==> config.mk <==
export PLATFORM = ihp-sg13g2
export DESIGN_NAME = rice_core_trap_unit_flat
export DESIGN_NICKNAME = d
export VERILOG_FILES = /design/src/rtl/rice_core_trap_unit_if.sv /design/src/rtl/rice_core_trap_unit.sv /design/src/flat_wrapper.sv
export SDC_FILE = /design/constraint.sdc
export NUM_CORES = 1
export LEC_CHECK = 0
export ABC_AREA = 1
export BUFFER_PORTS_ARGS = -buffer_cell sg13g2_buf_4
export CAP_MARGIN = 10
export CORE_MARGIN = 20
export CORE_UTILIZATION = 55
export CTS_CLUSTER_DIAMETER = 50
export CTS_CLUSTER_SIZE = 4
export DETAILED_ROUTE_END_ITERATION = 10
export HOLD_SLACK_MARGIN = 0.15
export PLACE_DENSITY = 0.87
export SLEW_MARGIN = 25
export SYNTH_ARGS = -nofsm -noshare
export SYNTH_HDL_FRONTEND = slang
export SYNTH_SLANG_ARGS = --single-unit
export TNS_END_PERCENT = 50
==> constraint.sdc <==
create_clock -name i_clk -period 3.7 [get_ports i_clk]
set_input_delay 0 -clock i_clk [delete_from_list [all_inputs] [get_ports i_clk]]
set_output_delay 0 -clock i_clk [all_outputs]
set_load 0.02 [all_outputs]
==> src/rtl/rice_core_trap_unit_if.sv <==
// -----------------------------------------------------------------------------
// rice_core_trap_unit_if
// CSR request/response bus of the trap unit.
//   master : the requester (core CSR stage); drives i_csr_*, receives o_csr_*
//   slave  : the trap unit; answers one cycle after each i_csr_valid
// Ports carried:
//   i_csr_valid, i_csr_write, i_csr_address[11:0], i_csr_wdata[XLEN-1:0]
//   o_csr_ready, o_csr_rdata[XLEN-1:0], o_csr_error
// XLEN must match the XLEN of the attached rice_core_trap_unit.
// -----------------------------------------------------------------------------
interface rice_core_trap_unit_if #(
   parameter int XLEN = 32
);
   logic            i_csr_valid;
   logic            i_csr_write;
   logic [11:0]     i_csr_address;
   logic [XLEN-1:0] i_csr_wdata;
   logic            o_csr_ready;
   logic [XLEN-1:0] o_csr_rdata;
   logic            o_csr_error;

   modport master (
      output i_csr_valid, i_csr_write, i_csr_address, i_csr_wdata,
      input  o_csr_ready, o_csr_rdata, o_csr_error
   );

   modport slave (
      input  i_csr_valid, i_csr_write, i_csr_address, i_csr_wdata,
      output o_csr_ready, o_csr_rdata, o_csr_error
   );
endinterface

==> src/rtl/rice_core_trap_unit.sv <==
// -----------------------------------------------------------------------------
// rice_core_trap_unit
// Machine-mode trap controller: takes synchronous exceptions and interrupts,
// handles mret, and owns the M-mode trap CSRs.
//   i_clk, i_rst_n        clock, asynchronous active-low reset
//   i_enable              core enable; low forces IDLE and M privilege
//   i_exception           exception requests, bit index = cause code
//   i_pc, i_tval          PC / trap value of the trapping instruction
//   i_mret                mret executed
//   i_irq_ready           core at an instruction boundary
//   i_flush_done          pipeline flush complete
//   i_msip/i_mtip/i_meip  software / timer / external interrupt lines
//   o_trap_valid/_pc      one-cycle trap redirect
//   o_return_valid/_pc    one-cycle mret redirect (target = mepc)
//   o_privilege_level     3 = M, 0 = U
//   o_busy                redirect or flush in progress
//   csr                   CSR bus (slave), answered one cycle after request
// Optional feature: define RICE_CORE_TRAP_VECTORED_EN to enable vectored
// mtvec mode (interrupts go to BASE + 4*code). Without it MODE reads 0.
// -----------------------------------------------------------------------------
module rice_core_trap_unit #(
   parameter int              XLEN            = 32,
   parameter int              EXCEPTION_WIDTH = 16,
   parameter int              EXT_IRQ         = 8,
   parameter logic [XLEN-1:0] MTVEC_RESET     = '0
) (
   input  logic                       i_clk,
   input  logic                       i_rst_n,
   input  logic                       i_enable,
   input  logic [EXCEPTION_WIDTH-1:0] i_exception,
   input  logic [XLEN-1:0]            i_pc,
   input  logic [XLEN-1:0]            i_tval,
   input  logic                       i_mret,
   input  logic                       i_irq_ready,
   input  logic                       i_flush_done,
   input  logic                       i_msip,
   input  logic                       i_mtip,
   input  logic [EXT_IRQ-1:0]         i_meip,
   output logic                       o_trap_valid,
   output logic [XLEN-1:0]            o_trap_pc,
   output logic                       o_return_valid,
   output logic [XLEN-1:0]            o_return_pc,
   output logic [1:0]                 o_privilege_level,
   output logic                       o_busy,
   rice_core_trap_unit_if.slave       csr
);
   localparam int              CW      = 6;   // cause code width
   localparam logic [1:0]      PRIV_M  = 2'b11;
   localparam logic [1:0]      PRIV_U  = 2'b00;
   localparam logic [XLEN-1:0] ALIGN_M = {{(XLEN-2){1'b1}}, 2'b00};

   typedef enum logic [1:0] {IDLE, REDIRECT, FLUSH} state_t;
   state_t state;

   // architectural state
   logic               mst_mie, mst_mpie;
   logic [1:0]         mst_mpp;
   logic               mie_msie, mie_mtie, mie_meie;
   logic [EXT_IRQ-1:0] meien;
   logic [XLEN-1:0]    mtvec_q;             // BASE only, bits[1:0] held at 0
   logic               mtvec_mode;
   logic [XLEN-1:0]    mscratch, mepc, mcause, mtval;

   // trap decision
   logic            mip_meip, en_msi, en_mti, en_mei;
   logic            exc_any, irq_take, trap_take, mret_take;
   logic [CW-1:0]   exc_code, trap_code;
   logic [XLEN-1:0] trap_target;

   assign mip_meip = |(i_meip & meien);
   assign en_mei   = mip_meip & mie_meie;
   assign en_msi   = i_msip & mie_msie;
   assign en_mti   = i_mtip & mie_mtie;

   always_comb begin
      exc_code = '0;
      for (int i = EXCEPTION_WIDTH-1; i >= 0; i--)
         if (i_exception[i]) exc_code = CW'(i);   // lowest set bit wins
      exc_any  = |i_exception;
      irq_take = i_irq_ready && (o_privilege_level == PRIV_U || mst_mie) &&
                 (en_mei || en_msi || en_mti);
      trap_take = i_enable && state == IDLE && (exc_any || irq_take);
      // an interrupt at the boundary pre-empts a simultaneous mret
      mret_take = i_enable && state == IDLE && !exc_any && !irq_take && i_mret;
      if (exc_any)     trap_code = exc_code;
      else if (en_mei) trap_code = CW'(11);
      else if (en_msi) trap_code = CW'(3);
      else             trap_code = CW'(7);
      trap_target = mtvec_q;
      if (mtvec_mode && !exc_any)
         trap_target = mtvec_q + {{(XLEN-CW-2){1'b0}}, trap_code, 2'b00};
   end

   // CSR decode (read value is the pre-write value)
   logic            csr_hit, csr_err, csr_we;
   logic [XLEN-1:0] csr_rd;

   always_comb begin
      csr_hit = 1'b1;
      csr_rd  = '0;
      case (csr.i_csr_address)
         12'h300: begin
            csr_rd[3]     = mst_mie;
            csr_rd[7]     = mst_mpie;
            csr_rd[12:11] = mst_mpp;
         end
         12'h304: begin
            csr_rd[3]  = mie_msie;
            csr_rd[7]  = mie_mtie;
            csr_rd[11] = mie_meie;
         end
         12'h305: csr_rd = {mtvec_q[XLEN-1:2], 1'b0, mtvec_mode};
         12'h340: csr_rd = mscratch;
         12'h341: csr_rd = mepc;
         12'h342: csr_rd = mcause;
         12'h343: csr_rd = mtval;
         12'h344: begin
            csr_rd[3]  = i_msip;
            csr_rd[7]  = i_mtip;
            csr_rd[11] = mip_meip;
         end
         12'h7C0: csr_rd[EXT_IRQ-1:0] = meien;
         default: csr_hit = 1'b0;
      endcase
      csr_err = (o_privilege_level == PRIV_U) || !csr_hit ||
                (csr.i_csr_write && (csr.i_csr_address == 12'h344 ||
                                     csr.i_csr_address[11:8] == 4'hF));
      csr_we  = csr.i_csr_valid && csr.i_csr_write && !csr_err;
   end

`ifndef RICE_CORE_TRAP_VECTORED_EN
   assign mtvec_mode = 1'b0;
`endif

   always_ff @(posedge i_clk or negedge i_rst_n) begin
      if (!i_rst_n) begin
         state             <= IDLE;
         o_privilege_level <= PRIV_M;
         mst_mie           <= 1'b0;
         mst_mpie          <= 1'b0;
         mst_mpp           <= PRIV_U;
         mie_msie          <= 1'b0;
         mie_mtie          <= 1'b0;
         mie_meie          <= 1'b0;
         meien             <= '0;
         mtvec_q           <= MTVEC_RESET & ALIGN_M;
`ifdef RICE_CORE_TRAP_VECTORED_EN
         mtvec_mode        <= (MTVEC_RESET[1:0] == 2'b01);
`endif
         mscratch          <= '0;
         mepc              <= '0;
         mcause            <= '0;
         mtval             <= '0;
         o_trap_valid      <= 1'b0;
         o_trap_pc         <= '0;
         o_return_valid    <= 1'b0;
         o_return_pc       <= '0;
         o_busy            <= 1'b0;
         csr.o_csr_ready   <= 1'b0;
         csr.o_csr_rdata   <= '0;
         csr.o_csr_error   <= 1'b0;
      end else begin
         csr.o_csr_ready <= csr.i_csr_valid;
         if (csr.i_csr_valid) begin
            csr.o_csr_rdata <= csr_err ? '0 : csr_rd;
            csr.o_csr_error <= csr_err;
         end
         // CSR writes first so trap/mret updates below override same fields
         if (csr_we) begin
            case (csr.i_csr_address)
               12'h300: begin
                  mst_mie  <= csr.i_csr_wdata[3];
                  mst_mpie <= csr.i_csr_wdata[7];
                  mst_mpp  <= (csr.i_csr_wdata[12:11] == PRIV_M) ? PRIV_M : PRIV_U;
               end
               12'h304: begin
                  mie_msie <= csr.i_csr_wdata[3];
                  mie_mtie <= csr.i_csr_wdata[7];
                  mie_meie <= csr.i_csr_wdata[11];
               end
               12'h305: begin
                  mtvec_q <= csr.i_csr_wdata & ALIGN_M;
`ifdef RICE_CORE_TRAP_VECTORED_EN
                  mtvec_mode <= (csr.i_csr_wdata[1:0] == 2'b01);
`endif
               end
               12'h340: mscratch <= csr.i_csr_wdata;
               12'h341: mepc     <= csr.i_csr_wdata & ALIGN_M;
               12'h342: mcause   <= csr.i_csr_wdata;
               12'h343: mtval    <= csr.i_csr_wdata;
               12'h7C0: meien    <= csr.i_csr_wdata[EXT_IRQ-1:0];
               default: ;
            endcase
         end

         o_trap_valid   <= 1'b0;
         o_return_valid <= 1'b0;
         if (!i_enable) begin
            state             <= IDLE;
            o_busy            <= 1'b0;
            o_privilege_level <= PRIV_M;
         end else begin
            case (state)
               IDLE: begin
                  if (trap_take) begin
                     state             <= REDIRECT;
                     o_busy            <= 1'b1;
                     o_trap_valid      <= 1'b1;
                     o_trap_pc         <= trap_target;
                     mepc              <= i_pc & ALIGN_M;
                     mcause            <= {!exc_any, {(XLEN-1-CW){1'b0}}, trap_code};
                     mtval             <= exc_any ? i_tval : '0;
                     mst_mpie          <= mst_mie;
                     mst_mie           <= 1'b0;
                     mst_mpp           <= o_privilege_level;
                     o_privilege_level <= PRIV_M;
                  end else if (mret_take) begin
                     state             <= REDIRECT;
                     o_busy            <= 1'b1;
                     o_return_valid    <= 1'b1;
                     o_return_pc       <= mepc;
                     mst_mie           <= mst_mpie;
                     mst_mpie          <= 1'b1;
                     o_privilege_level <= mst_mpp;
                     mst_mpp           <= PRIV_U;
                  end
               end
               REDIRECT: state <= FLUSH;
               FLUSH: begin
                  if (i_flush_done) begin
                     state  <= IDLE;
                     o_busy <= 1'b0;
                  end
               end
               default: state <= IDLE;
            endcase
         end
      end
   end
endmodule

==> src/flat_wrapper.sv <==
// flat-port wrapper written by rule: the top's interface ports become plain ports
module rice_core_trap_unit_flat 
#(
   parameter int              XLEN            = 32,
   parameter int              EXCEPTION_WIDTH = 16,
   parameter int              EXT_IRQ         = 8,
   parameter logic [XLEN-1:0] MTVEC_RESET     = '0
)
  (i_clk, i_rst_n, i_enable, i_exception, i_pc, i_tval, i_mret, i_irq_ready, i_flush_done, i_msip, i_mtip, i_meip, o_trap_valid, o_trap_pc, o_return_valid, o_return_pc, o_privilege_level, o_busy, csr_i_csr_valid, csr_i_csr_write, csr_i_csr_address, csr_i_csr_wdata, csr_o_csr_ready, csr_o_csr_rdata, csr_o_csr_error);
  rice_core_trap_unit_if #(.XLEN(XLEN)) csr_i ();
  input  logic i_clk;
  input  logic i_rst_n;
  input  logic i_enable;
  input  logic [EXCEPTION_WIDTH-1:0] i_exception;
  input  logic [XLEN-1:0] i_pc;
  input  logic [XLEN-1:0] i_tval;
  input  logic i_mret;
  input  logic i_irq_ready;
  input  logic i_flush_done;
  input  logic i_msip;
  input  logic i_mtip;
  input  logic [EXT_IRQ-1:0] i_meip;
  output logic o_trap_valid;
  output logic [XLEN-1:0] o_trap_pc;
  output logic o_return_valid;
  output logic [XLEN-1:0] o_return_pc;
  output logic [1:0] o_privilege_level;
  output logic o_busy;
  input wire logic [$bits(csr_i.i_csr_valid)-1:0] csr_i_csr_valid;
  input wire logic [$bits(csr_i.i_csr_write)-1:0] csr_i_csr_write;
  input wire logic [$bits(csr_i.i_csr_address)-1:0] csr_i_csr_address;
  input wire logic [$bits(csr_i.i_csr_wdata)-1:0] csr_i_csr_wdata;
  output wire logic [$bits(csr_i.o_csr_ready)-1:0] csr_o_csr_ready;
  output wire logic [$bits(csr_i.o_csr_rdata)-1:0] csr_o_csr_rdata;
  output wire logic [$bits(csr_i.o_csr_error)-1:0] csr_o_csr_error;
  assign csr_i.i_csr_valid = csr_i_csr_valid;
  assign csr_i.i_csr_write = csr_i_csr_write;
  assign csr_i.i_csr_address = csr_i_csr_address;
  assign csr_i.i_csr_wdata = csr_i_csr_wdata;
  assign csr_o_csr_ready = csr_i.o_csr_ready;
  assign csr_o_csr_rdata = csr_i.o_csr_rdata;
  assign csr_o_csr_error = csr_i.o_csr_error;
  rice_core_trap_unit #(.XLEN(XLEN), .EXCEPTION_WIDTH(EXCEPTION_WIDTH), .EXT_IRQ(EXT_IRQ), .MTVEC_RESET(MTVEC_RESET)) u_core (.i_clk(i_clk), .i_rst_n(i_rst_n), .i_enable(i_enable), .i_exception(i_exception), .i_pc(i_pc), .i_tval(i_tval), .i_mret(i_mret), .i_irq_ready(i_irq_ready), .i_flush_done(i_flush_done), .i_msip(i_msip), .i_mtip(i_mtip), .i_meip(i_meip), .o_trap_valid(o_trap_valid), .o_trap_pc(o_trap_pc), .o_return_valid(o_return_valid), .o_return_pc(o_return_pc), .o_privilege_level(o_privilege_level), .o_busy(o_busy), .csr(csr_i));
endmodule
==> flow_summary.toml, run 1 <==
[status]
status = "finished, violations left"
violations = "fanout limit"

[yosys]
synth_simple_gate_area_frac = 0.198
synth_compound_area_frac = 0.114
synth.distinct_cells = 29
yosysSeqAreaShare = 0.573
syn_area_per_cell_um2 = 16.5
ys_seq_elements = 276
synth_ff_type = "dfrbpq_1"
synth_xor_area_frac = 0
synthMuxAreaShare = 0.0430
syn_area_um2 = 23600
synth_comb_area_leader = "simple AND/OR/NAND/NOR gates"
synth_warnings = 1
syn_inst = 1433

[sta]
finalClockSkew_ns = 0.0135
relSlewSlack = 0.802
hold_violations = 0
hold_ws_ns = 0.191
fin_crit_ns = 3.28
maxSlewViolCount = 0
rsz0062_at_grt = "false"
fmax_ghz = 0.305
tightestPinTransition_ns = 0.497
setup-tns-final_ns = 0
drv_fanout = 1
setup_viol = 0
period_share = 0.887

[worst_setup_path]
reg2reg_to = "u_core.mtval[5]"
reg2reg_from = "u_core.meien[4]"
endpoint_kind = "flip-flop"
reg2reg_slack_ns = 0.61
cp_data_required_time_ns = 3.98
worstSetupPathType = "in -> reg"
critPathMaxFanout = 8
rr_worst_depth = 16
crit_arrival_ns = 3.56
critPathLaunchType = "input pin"

[floorplan]
rows = 54
start_util = 0.559
nWellTaps = 0
fp.dieH_um = 247
die-area_um2 = 61100
io_pins = 245
die_width_um = 247
core-area_um2 = 42200

[clock_network]
cts.clk_slew.worst_paths_ns = 0.02
clock_path_buffers = 3
numCtsBuffers = 87
cts_tree = "built"
insertion_delay_ns = 0.40
cts_sinks = 276
postCtsSetupRepairBufs = 0
cts_root_buffer = "buf_8"
h-tree-depth = 4

[grt]
grt_pass1_vias = 14400
busiest_layer = "Metal2"
antenna_found_initial = 0
grt.metal2_usage = 0.417
grt-ovfl-total = 0
grt_util_metal3 = 0.263
use_metal4 = 0.0479
grt_max_degree = 17
grt_first_pass_wirelength_mm = 121
grt.total_usage = 0.178

[power_and_ir_drop]
p_sw_frac = 0.181
total_leakage_power_nw = 933
p_seq_frac = 0.428
power_frac_comb = 0.065
peakVddDrop_v = 0.0102
power_mw = 10.2
power.switching_mw = 1.84
p_clk_frac = 0.508
power_density_nw_per_um2 = 295
p_int_mw = 8.33

[hold_path]
min_from = "csr_i_csr_valid"
holdPathEnd = "u_core.csr.o_csr_rdata[11]"
hold_depth = 3
hold_path.class = "in -> reg"

[run]
max_cap_viol_count = 0

[placed_design]
io_buffers = 240
gp_congestion = 0.553
hpwl_mm = 46.5
postPlaceCellArea_um2 = 27400

[cells_and_area]
postLayoutCellArea_um2 = 34500
finalNetCount = 2141
final_cell_mix = "nand2_1, dfrbpq_1, buf_4"
final_common_cell = "nand2_1"
utilization = 0.817
area_growth_syn_to_layout_pct = 46.2
drive_gt1_frac = 0.176
diodes = 0

[route]
vias = 15000
avgViaCountPerCell = 7.48
first_pass_iters = 5
wl_metal4_mm = 12.9
ant_nets = 0
drc = 0
wl_mm = 83.5
drt-metal2-wl_mm = 34.5
wire_per_inst_um = 41.5
route.metal3.wl_mm = 34.8
drt_iter0_drc = 1820
[metal layers]
metal,vias up,part of all wire
Metal1,6102,-
Metal4,136,0.15
Metal2,7071,0.41
Metal3,1720,0.42
Metal5,-,0.015
[logic make-up after synthesis]
logic type | count (synthesis)
buffers and inverters | 241
AND/OR/NAND/NOR | 580
AO/OA/AOI/OAI | 279
multiplexers | 56
other | 1
flip-flops | 276
[final cells by class]
cell class,count,area (µm²)
inverters,155,855
fillers,1103,7710
tie cells,2,14.5
repair buffers,562,7350
clock buffers,97,4380
clock inverters,3,18.1
flip-flops and latches,276,13500
multi-input cells,915,8380
[per-stage QoR]
stage,setup slack (ns),std cells
2_1_floorplan,2.38,1434
3_3_place_gp,1.48,1741
3_5_place_dp,1.36,1741
4_1_cts,0.928,2010
5_1_grt,0.419,2010
6_report,0.419,2010
[cell usage after synthesis (5+ instances only)]
library cell	instances	area, µm²
buf_4	20	290
nor2_2	5	54.4
a22oi_1	85	922
and3_1	17	216
nor2b_1	8	72.6
nand2_1	332	2410
a21oi_1	42	381
dfrbpq_1	276	13500
nand3_1	81	735
buf_2	33	299
nand2b_1	35	318
inv_1	151	822
o21ai_1	150	1360
buf_1	32	232
nand2_2	5	54.4
nand4_1	16	174
mux2_1	56	1020
nor2_1	68	494
[repair_timing]
action / CTS / global route
endpoints found under the hold margin: 227 / 0
resized for setup: 0 / 0
hold buffers: 169 / 0
[power by group through the flow]
| stage | Clock [mW] | Combinational [mW] | Sequential [mW] |
|---|---|---|---|
| 5_1_grt | 5.26 | 0.686 | 4.36 |
| 3_5_place_dp | 0 | 0.412 | 4.35 |
| 6_report | 5.16 | 0.659 | 4.35 |
| 4_1_cts | 5.05 | 0.589 | 4.33 |
| 2_1_floorplan | 0 | 0.217 | 4.31 |
| 3_3_place_gp | 0 | 0.394 | 4.34 |
[critical path, stage by stage]
cell and delay [ns]:
dlygate4sd3_1 0.38, buf_4 0.10, nor2_1 0.14, nand3_1 0.20, nor3_2 0.31, nor2_1 0.10
nand3_1 0.10, nand2_1 0.10, nor2_2 0.18, buf_1 0.21, buf_1 0.21, nand2_1 0.25
buf_1 0.24, buf_1 0.23, nand2b_1 0.13, nand3_1 0.14, o21ai_1 0.10, dlygate4sd3_1 0.43
[state kept, by name, summed over array words and instances (netlist names), 2 cells and up]
signal                    cells
u_core.csr.o_csr_rdata       32
u_core.mcause                32
u_core.mepc                  32
u_core.mscratch              32
u_core.mtval                 32
u_core.o_return_pc           32
u_core.mtvec_q               30
u_core.o_trap_pc             30
u_core.meien                  8
u_core.mst_mpp                2
u_core.o_privilege_level      2
u_core.state                  2
[how the worst max path moves through the flow]
| stage | slack [ns] | from | to | cells after the start |
|---|---|---|---|---|
| global placement | 1.48 | u_core.meien[6] | u_core.o_trap_pc[29] | 14 |
| CTS | 0.93 | i_exception[7] | u_core.mtval[5] | 17 |
| detailed placement | 1.36 | u_core.meien[5] | u_core.o_trap_pc[29] | 14 |
| finish | 0.42 | csr_i_csr_address[0] | u_core.mtval[27] | 18 |
| global route | 0.42 | csr_i_csr_address[0] | u_core.mtval[27] | 18 |
| floorplan | 2.38 | u_core.meien[5] | u_core.o_trap_pc[10] | 13 |
No activity file was read; power rests on OpenSTA's default activity.
==> run 2: changes to the inputs <==
Settings changed: RECOVER_POWER set to 100.
==> run 2 against run 1 <==
  * The run still ends with fanout limit unresolved
  * Critical path depth grew 2
  * Setup slack worse by 0.030 ns
  * Register-to-register slack better by 0.04 ns
  * Die area is the same
  * Combinational power down 0.6%
  * Clock skew is essentially flat
  * Global-route usage unchanged
  * Via count decreased by 0.56%
  * Critical path type unchanged
==> flow_summary.toml, run 2 (synthesis results as in run 1) <==
[status]
status = "finished, violations left"
violations = "fanout limit"

[clock_network]
cts_tree = "built"
insertion_delay_ns = 0.40
postCtsSetupRepairBufs = 0
numCtsBuffers = 87
clock_path_buffers = 3
cts.clk_slew.worst_paths_ns = 0.02
h-tree-depth = 4
cts_sinks = 276
cts_root_buffer = "buf_8"
cts.repair.resized = 0

[sta]
period_share = 0.895
fin_crit_ns = 3.31
rsz0062_at_grt = "false"
hold_violations = 0
finalClockSkew_ns = 0.0131
setup-tns-final_ns = 0
setup_viol = 0
relSlewSlack = 0.800
tightestPinTransition_ns = 0.501
drv_fanout = 1
fmax_ghz = 0.302
maxSlewViolCount = 0

[power_and_ir_drop]
p_seq_frac = 0.428
power_mw = 10.2
p_int_mw = 8.32
power_frac_comb = 0.064
power.switching_mw = 1.84
p_sw_frac = 0.181
power_density_nw_per_um2 = 301
peakVddDrop_v = 0.0102
total_leakage_power_nw = 951
p_clk_frac = 0.507

[worst_setup_path]
cp_data_required_time_ns = 3.98
worstSetupPathType = "in -> reg"
critPathLaunchType = "input pin"
critPathLaunch = "csr_i_csr_address[7]"
crit_arrival_ns = 3.59
endpoint_kind = "flip-flop"
critPathMaxFanout = 8
reg2reg_from = "u_core.meien[4]"
reg2reg_slack_ns = 0.65

[route]
ant_nets = 0
vias = 14900
drc = 0
first_pass_iters = 6
drt_iter0_drc = 1840
wire_per_inst_um = 41.5
route.metal3.wl_mm = 34.9
wl_metal4_mm = 12.7
avgViaCountPerCell = 7.44
wl_mm = 83.4
drt-metal2-wl_mm = 34.7

[floorplan]
die-area_um2 = 61100
fp.dieH_um = 247
start_util = 0.559
rows = 54
nWellTaps = 0
io_pins = 245
core-area_um2 = 42200
die_width_um = 247

[cells_and_area]
area_growth_syn_to_layout_pct = 42.9
final_common_cell = "nand2_1"
drive_gt1_frac = 0.120
final_cell_mix = "nand2_1, dfrbpq_1, buf_1"
fin_cells = 2010
diodes = 0
utilization = 0.799
finalNetCount = 2141

[grt]
grt_max_degree = 17
grt_first_pass_wirelength_mm = 121
grt.total_usage = 0.178
antenna_found_initial = 0
grt-ovfl-total = 0
grt_pass1_vias = 14400

[hold_path]
hold_path.class = "in -> reg"
min_from = "i_enable"

[placed_design]
dpl.cell_count = 1741
hpwl_mm = 46.5
gp_congestion = 0.553
io_buffers = 240

[run]
max_cap_viol_count = 0
-- run 2: cell types whose count changed in the layout (fill, tap and decap cells not counted), moves of 2 or more --
cell | previous run | this run
buf_1 | 153 | 256
buf_4 | 240 | 135
dlygate4sd2_1 | 0 | 2
inv_1 | 153 | 155
nand2_1 | 332 | 336
nand2_2 | 5 | 1
-- run 2: timing repair --
action / in CTS / in global routing
hold buffers: 169 / 0
endpoints found under the hold margin: 227 / 0
setup endpoints to repair: 0 / 0
-- run 2: worst paths after layout --
| check | to | depth (start not counted) |
|---|---|---|
| hold / removal | u_core.o_privilege_level[0] | 4 |
| max in group asynchronous | u_core.mcause[2] | 7 |
| setup / recovery | u_core.mtval[27] | 20 |
| min in group asynchronous | u_core.o_trap_pc[16] | 3 |
| hold reg to reg | u_core.csr.o_csr_rdata[14] | 2 |
| setup reg to reg | u_core.mtval[5] | 16 |
-- run 2: per-layer routing --
| layer | part of all wire | GRT usage |
|---|---|---|
| Metal5 | 0.013 | 0.00327 |
| Metal3 | 0.42 | 0.263 |
| Metal2 | 0.42 | 0.417 |
| Metal4 | 0.15 | 0.0479 |
-- run 2: stage by stage --
stage               setup WS [ns]  hold slack [ns]  instance area, µm²
global placement             1.48            0.132               27400
CTS                         0.928            0.165               34500
floorplan                    2.38           0.0322               23600
detailed placement           1.36            0.135               27400
global route                0.328            0.180               33700
finish                      0.389            0.200               33700
-- run 2: power groups by stage --
stage               combinational (mW)  sequential (mW)  clock [mW]
floorplan                        0.217             4.31           0
finish                           0.655             4.35        5.16
CTS                              0.589             4.33        5.05
global route                     0.682             4.36        5.26
detailed placement               0.412             4.35           0
global placement                 0.394             4.34           0
-- run 2: layout make-up --
type	instances	area, µm²
inverters	155	847
repair buffers	562	6610
clock buffers	97	4380
clock inverters	3	18.1
multi-input cells	915	8360
tie cells	2	14.5
flip-flops and latches	276	13500
fillers	1187	8490
-- run 2: worst max-delay path, stage by stage --
cell and delay [ns]:
dlygate4sd3_1 0.36, dlygate4sd2_1 0.23, inv_1 0.06, nand3_1 0.15, nor2_1 0.14, nand2b_1 0.14, inv_1 0.15, nor2_1 0.08
nand3_1 0.08, nand2_1 0.11, nor2_2 0.17, buf_1 0.21, buf_1 0.20, nand2_1 0.23, buf_1 0.24, buf_1 0.24
nand2b_1 0.14, nand3_1 0.14, o21ai_1 0.10, dlygate4sd3_1 0.42
==> run 3: changes to the inputs <==
Settings changed: CELL_PAD_IN_SITES_DETAIL_PLACEMENT set to 0, CELL_PAD_IN_SITES_GLOBAL_PLACEMENT set to 2, CORE_MARGIN 20 to 22, CORE_UTILIZATION 55 to 40, PLACE_DENSITY 0.87 to 0.94.
==> run 3 against run 2 <==
  * The flow still finishes with violations (fanout limit)
  * Cell area grew 1.1%
  * Sequential power shrank 0.9%
  * Clock skew fell by 0.0063 ns
  * Largest cell class unchanged
  * Routed wire length shrank 20%
  * Maximum frequency is 4.9% higher
  * Register-to-register slack gained 0.22 ns
  * Flip-flop and latch count did not move
  * Setup slack better by 0.15 ns
  * Highest routed layer unchanged
  * Clock-buffer cell count is the same
  * Critical endpoint is now u_core.mtval[8]
==> flow_summary.toml, run 3 (synthesis results as in run 1) <==
[floorplan]
start_util = 0.403
rows = 64
nWellTaps = 0
die_width_um = 287
die-area_um2 = 82300
core-area_um2 = 58600
fp.dieH_um = 287
io_pins = 245

[sta]
hold_violations = 0
finalClockSkew_ns = 0.00684
hold_ws_ns = 0.172
setup_viol = 0
tightestPinTransition_ns = 0.716
relSlewSlack = 0.715
drv_fanout = 1
setup-tns-final_ns = 0
rsz0062_at_grt = "false"
period_share = 0.853
fin_crit_ns = 3.16
maxSlewViolCount = 0
fin_ws_ns = 0.544
fmax_ghz = 0.317

[cells_and_area]
postLayoutCellArea_um2 = 34100
area_growth_syn_to_layout_pct = 44.5
utilization = 0.582
drive_gt1_frac = 0.119
final_common_cell = "nand2_1"
finalNetCount = 2166
final_cell_mix = "nand2_1, dfrbpq_1, buf_1"
diodes = 0

[placed_design]
gp_congestion = 0.543
postPlaceCellArea_um2 = 27400
hpwl_mm = 49.3
dp_slack_ns = 1.40
io_buffers = 240

[clock_network]
cts.clk_slew.worst_paths_ns = 0.02
cts.repair.resized = 0
insertion_delay_ns = 0.40
cts_root_buffer = "buf_8"
cts_tree = "built"
clock_path_buffers = 3
numCtsBuffers = 88
cts_sinks = 276
h-tree-depth = 4

[hold_path]
hold_path.class = "in -> reg"

[grt]
grt-ovfl-total = 0
grt_pass1_vias = 13000
grt_first_pass_wirelength_mm = 98.4
grt_max_degree = 17
grt.total_usage = 0.106
antenna_found_initial = 0

[route]
wl_metal4_mm = 2.20
avgViaCountPerCell = 6.02
wl_mm = 66.3
vias = 12300
wire_per_inst_um = 32.6
first_pass_iters = 4
ant_nets = 0
drc = 0
drt-metal2-wl_mm = 33.6
route.metal3.wl_mm = 30.5
drt_iter0_drc = 709

[worst_setup_path]
worstSetupPathType = "in -> reg"
critPathLaunchType = "input pin"
endpoint_kind = "flip-flop"
critPathMaxFanout = 8
cp_data_required_time_ns = 3.97
crit_arrival_ns = 3.43

[power_and_ir_drop]
peakVddDrop_v = 0.0114
total_leakage_power_nw = 1840
power_density_nw_per_um2 = 293

[run]
max_cap_viol_count = 0

[status]
violations = "fanout limit"
status = "finished, violations left"
## run 3: changes by cell type in the layout (fill, tap and decap cells not counted)
cell / delta
nand2_2: -1
inv_1: +2
nor3_1: -1
nor2_2: -1
nand2_1: +1
buf_2: +1
inv_2: +1
nor3_2: +1
dlygate4sd3_1: +21
nor2_1: +1
buf_1: +2
## run 3: per-stage QoR
step / instances / power [mW]
3_3_place_gp: 1744 / 4.75
4_1_cts: 2037 / 10.0
6_report: 2037 / 10.0
3_5_place_dp: 1744 / 4.76
2_1_floorplan: 1434 / 4.52
5_1_grt: 2037 / 10.2
## run 3: layout make-up
| cell class | instances | area, µm² |
|---|---|---|
| fillers | 3016 | 24500 |
| inverters | 155 | 847 |
| clock inverters | 6 | 36.3 |
| multi-input cells | 915 | 8360 |
| flip-flops and latches | 276 | 13500 |
| repair buffers | 586 | 6970 |
| clock buffers | 97 | 4380 |
| tie cells | 2 | 14.5 |
## run 3: worst max-delay path, cell delays in order
cell and delay (ns):
dlygate4sd3_1 0.36, buf_1 0.10, nor2_1 0.07, nand2_1 0.13, nor2_1 0.08, nand2b_1 0.08, dlygate4sd3_1 0.39, nor2_1 0.21
inv_1 0.15, nand3_1 0.11, nand2_1 0.06, nor2_1 0.19, buf_1 0.27, buf_1 0.31, buf_1 0.26, nand3_1 0.13
nand3_1 0.08, o21ai_1 0.05, dlygate4sd3_1 0.38
## run 3: power by group
group / switching, mW / internal (mW) / total (mW)
sequential: 0.0707 / 4.24 / 4.31
clock: 1.30 / 3.77 / 5.08
combinational: 0.279 / 0.332 / 0.612
total: 1.65 / 8.34 / 10.0
## run 3: timing repair
action | CTS | global route
hold endpoints to repair | 207 | 0
setup buffers | 0 | 0
hold buffers | 190 | 0
## run 3: routing by layer
metal   GRT usage  vias up  part of all wire
Metal1          -     6157                 -
Metal2      0.256     5784              0.51
Metal3      0.173      324              0.46
Metal4    0.00207        2             0.033
Metal5          0        -          0.000045
## run 3: final timing paths
check | start | to | slack, ns | depth (start not counted)
hold reg to reg | u_core.csr.o_csr_rdata[27] | u_core.csr.o_csr_rdata[27] | 0.28 | 2
hold / removal | i_meip[1] | u_core.csr.o_csr_rdata[11] | 0.17 | 9
max in group asynchronous | i_rst_n | u_core.mtval[14] | 2.25 | 7
setup / recovery | csr_i_csr_address[10] | u_core.mtval[8] | 0.54 | 19
setup reg to reg | u_core.meien[3] | u_core.mepc[14] | 0.87 | 19
min in group asynchronous | i_rst_n | u_core.mcause[26] | 0.41 | 3
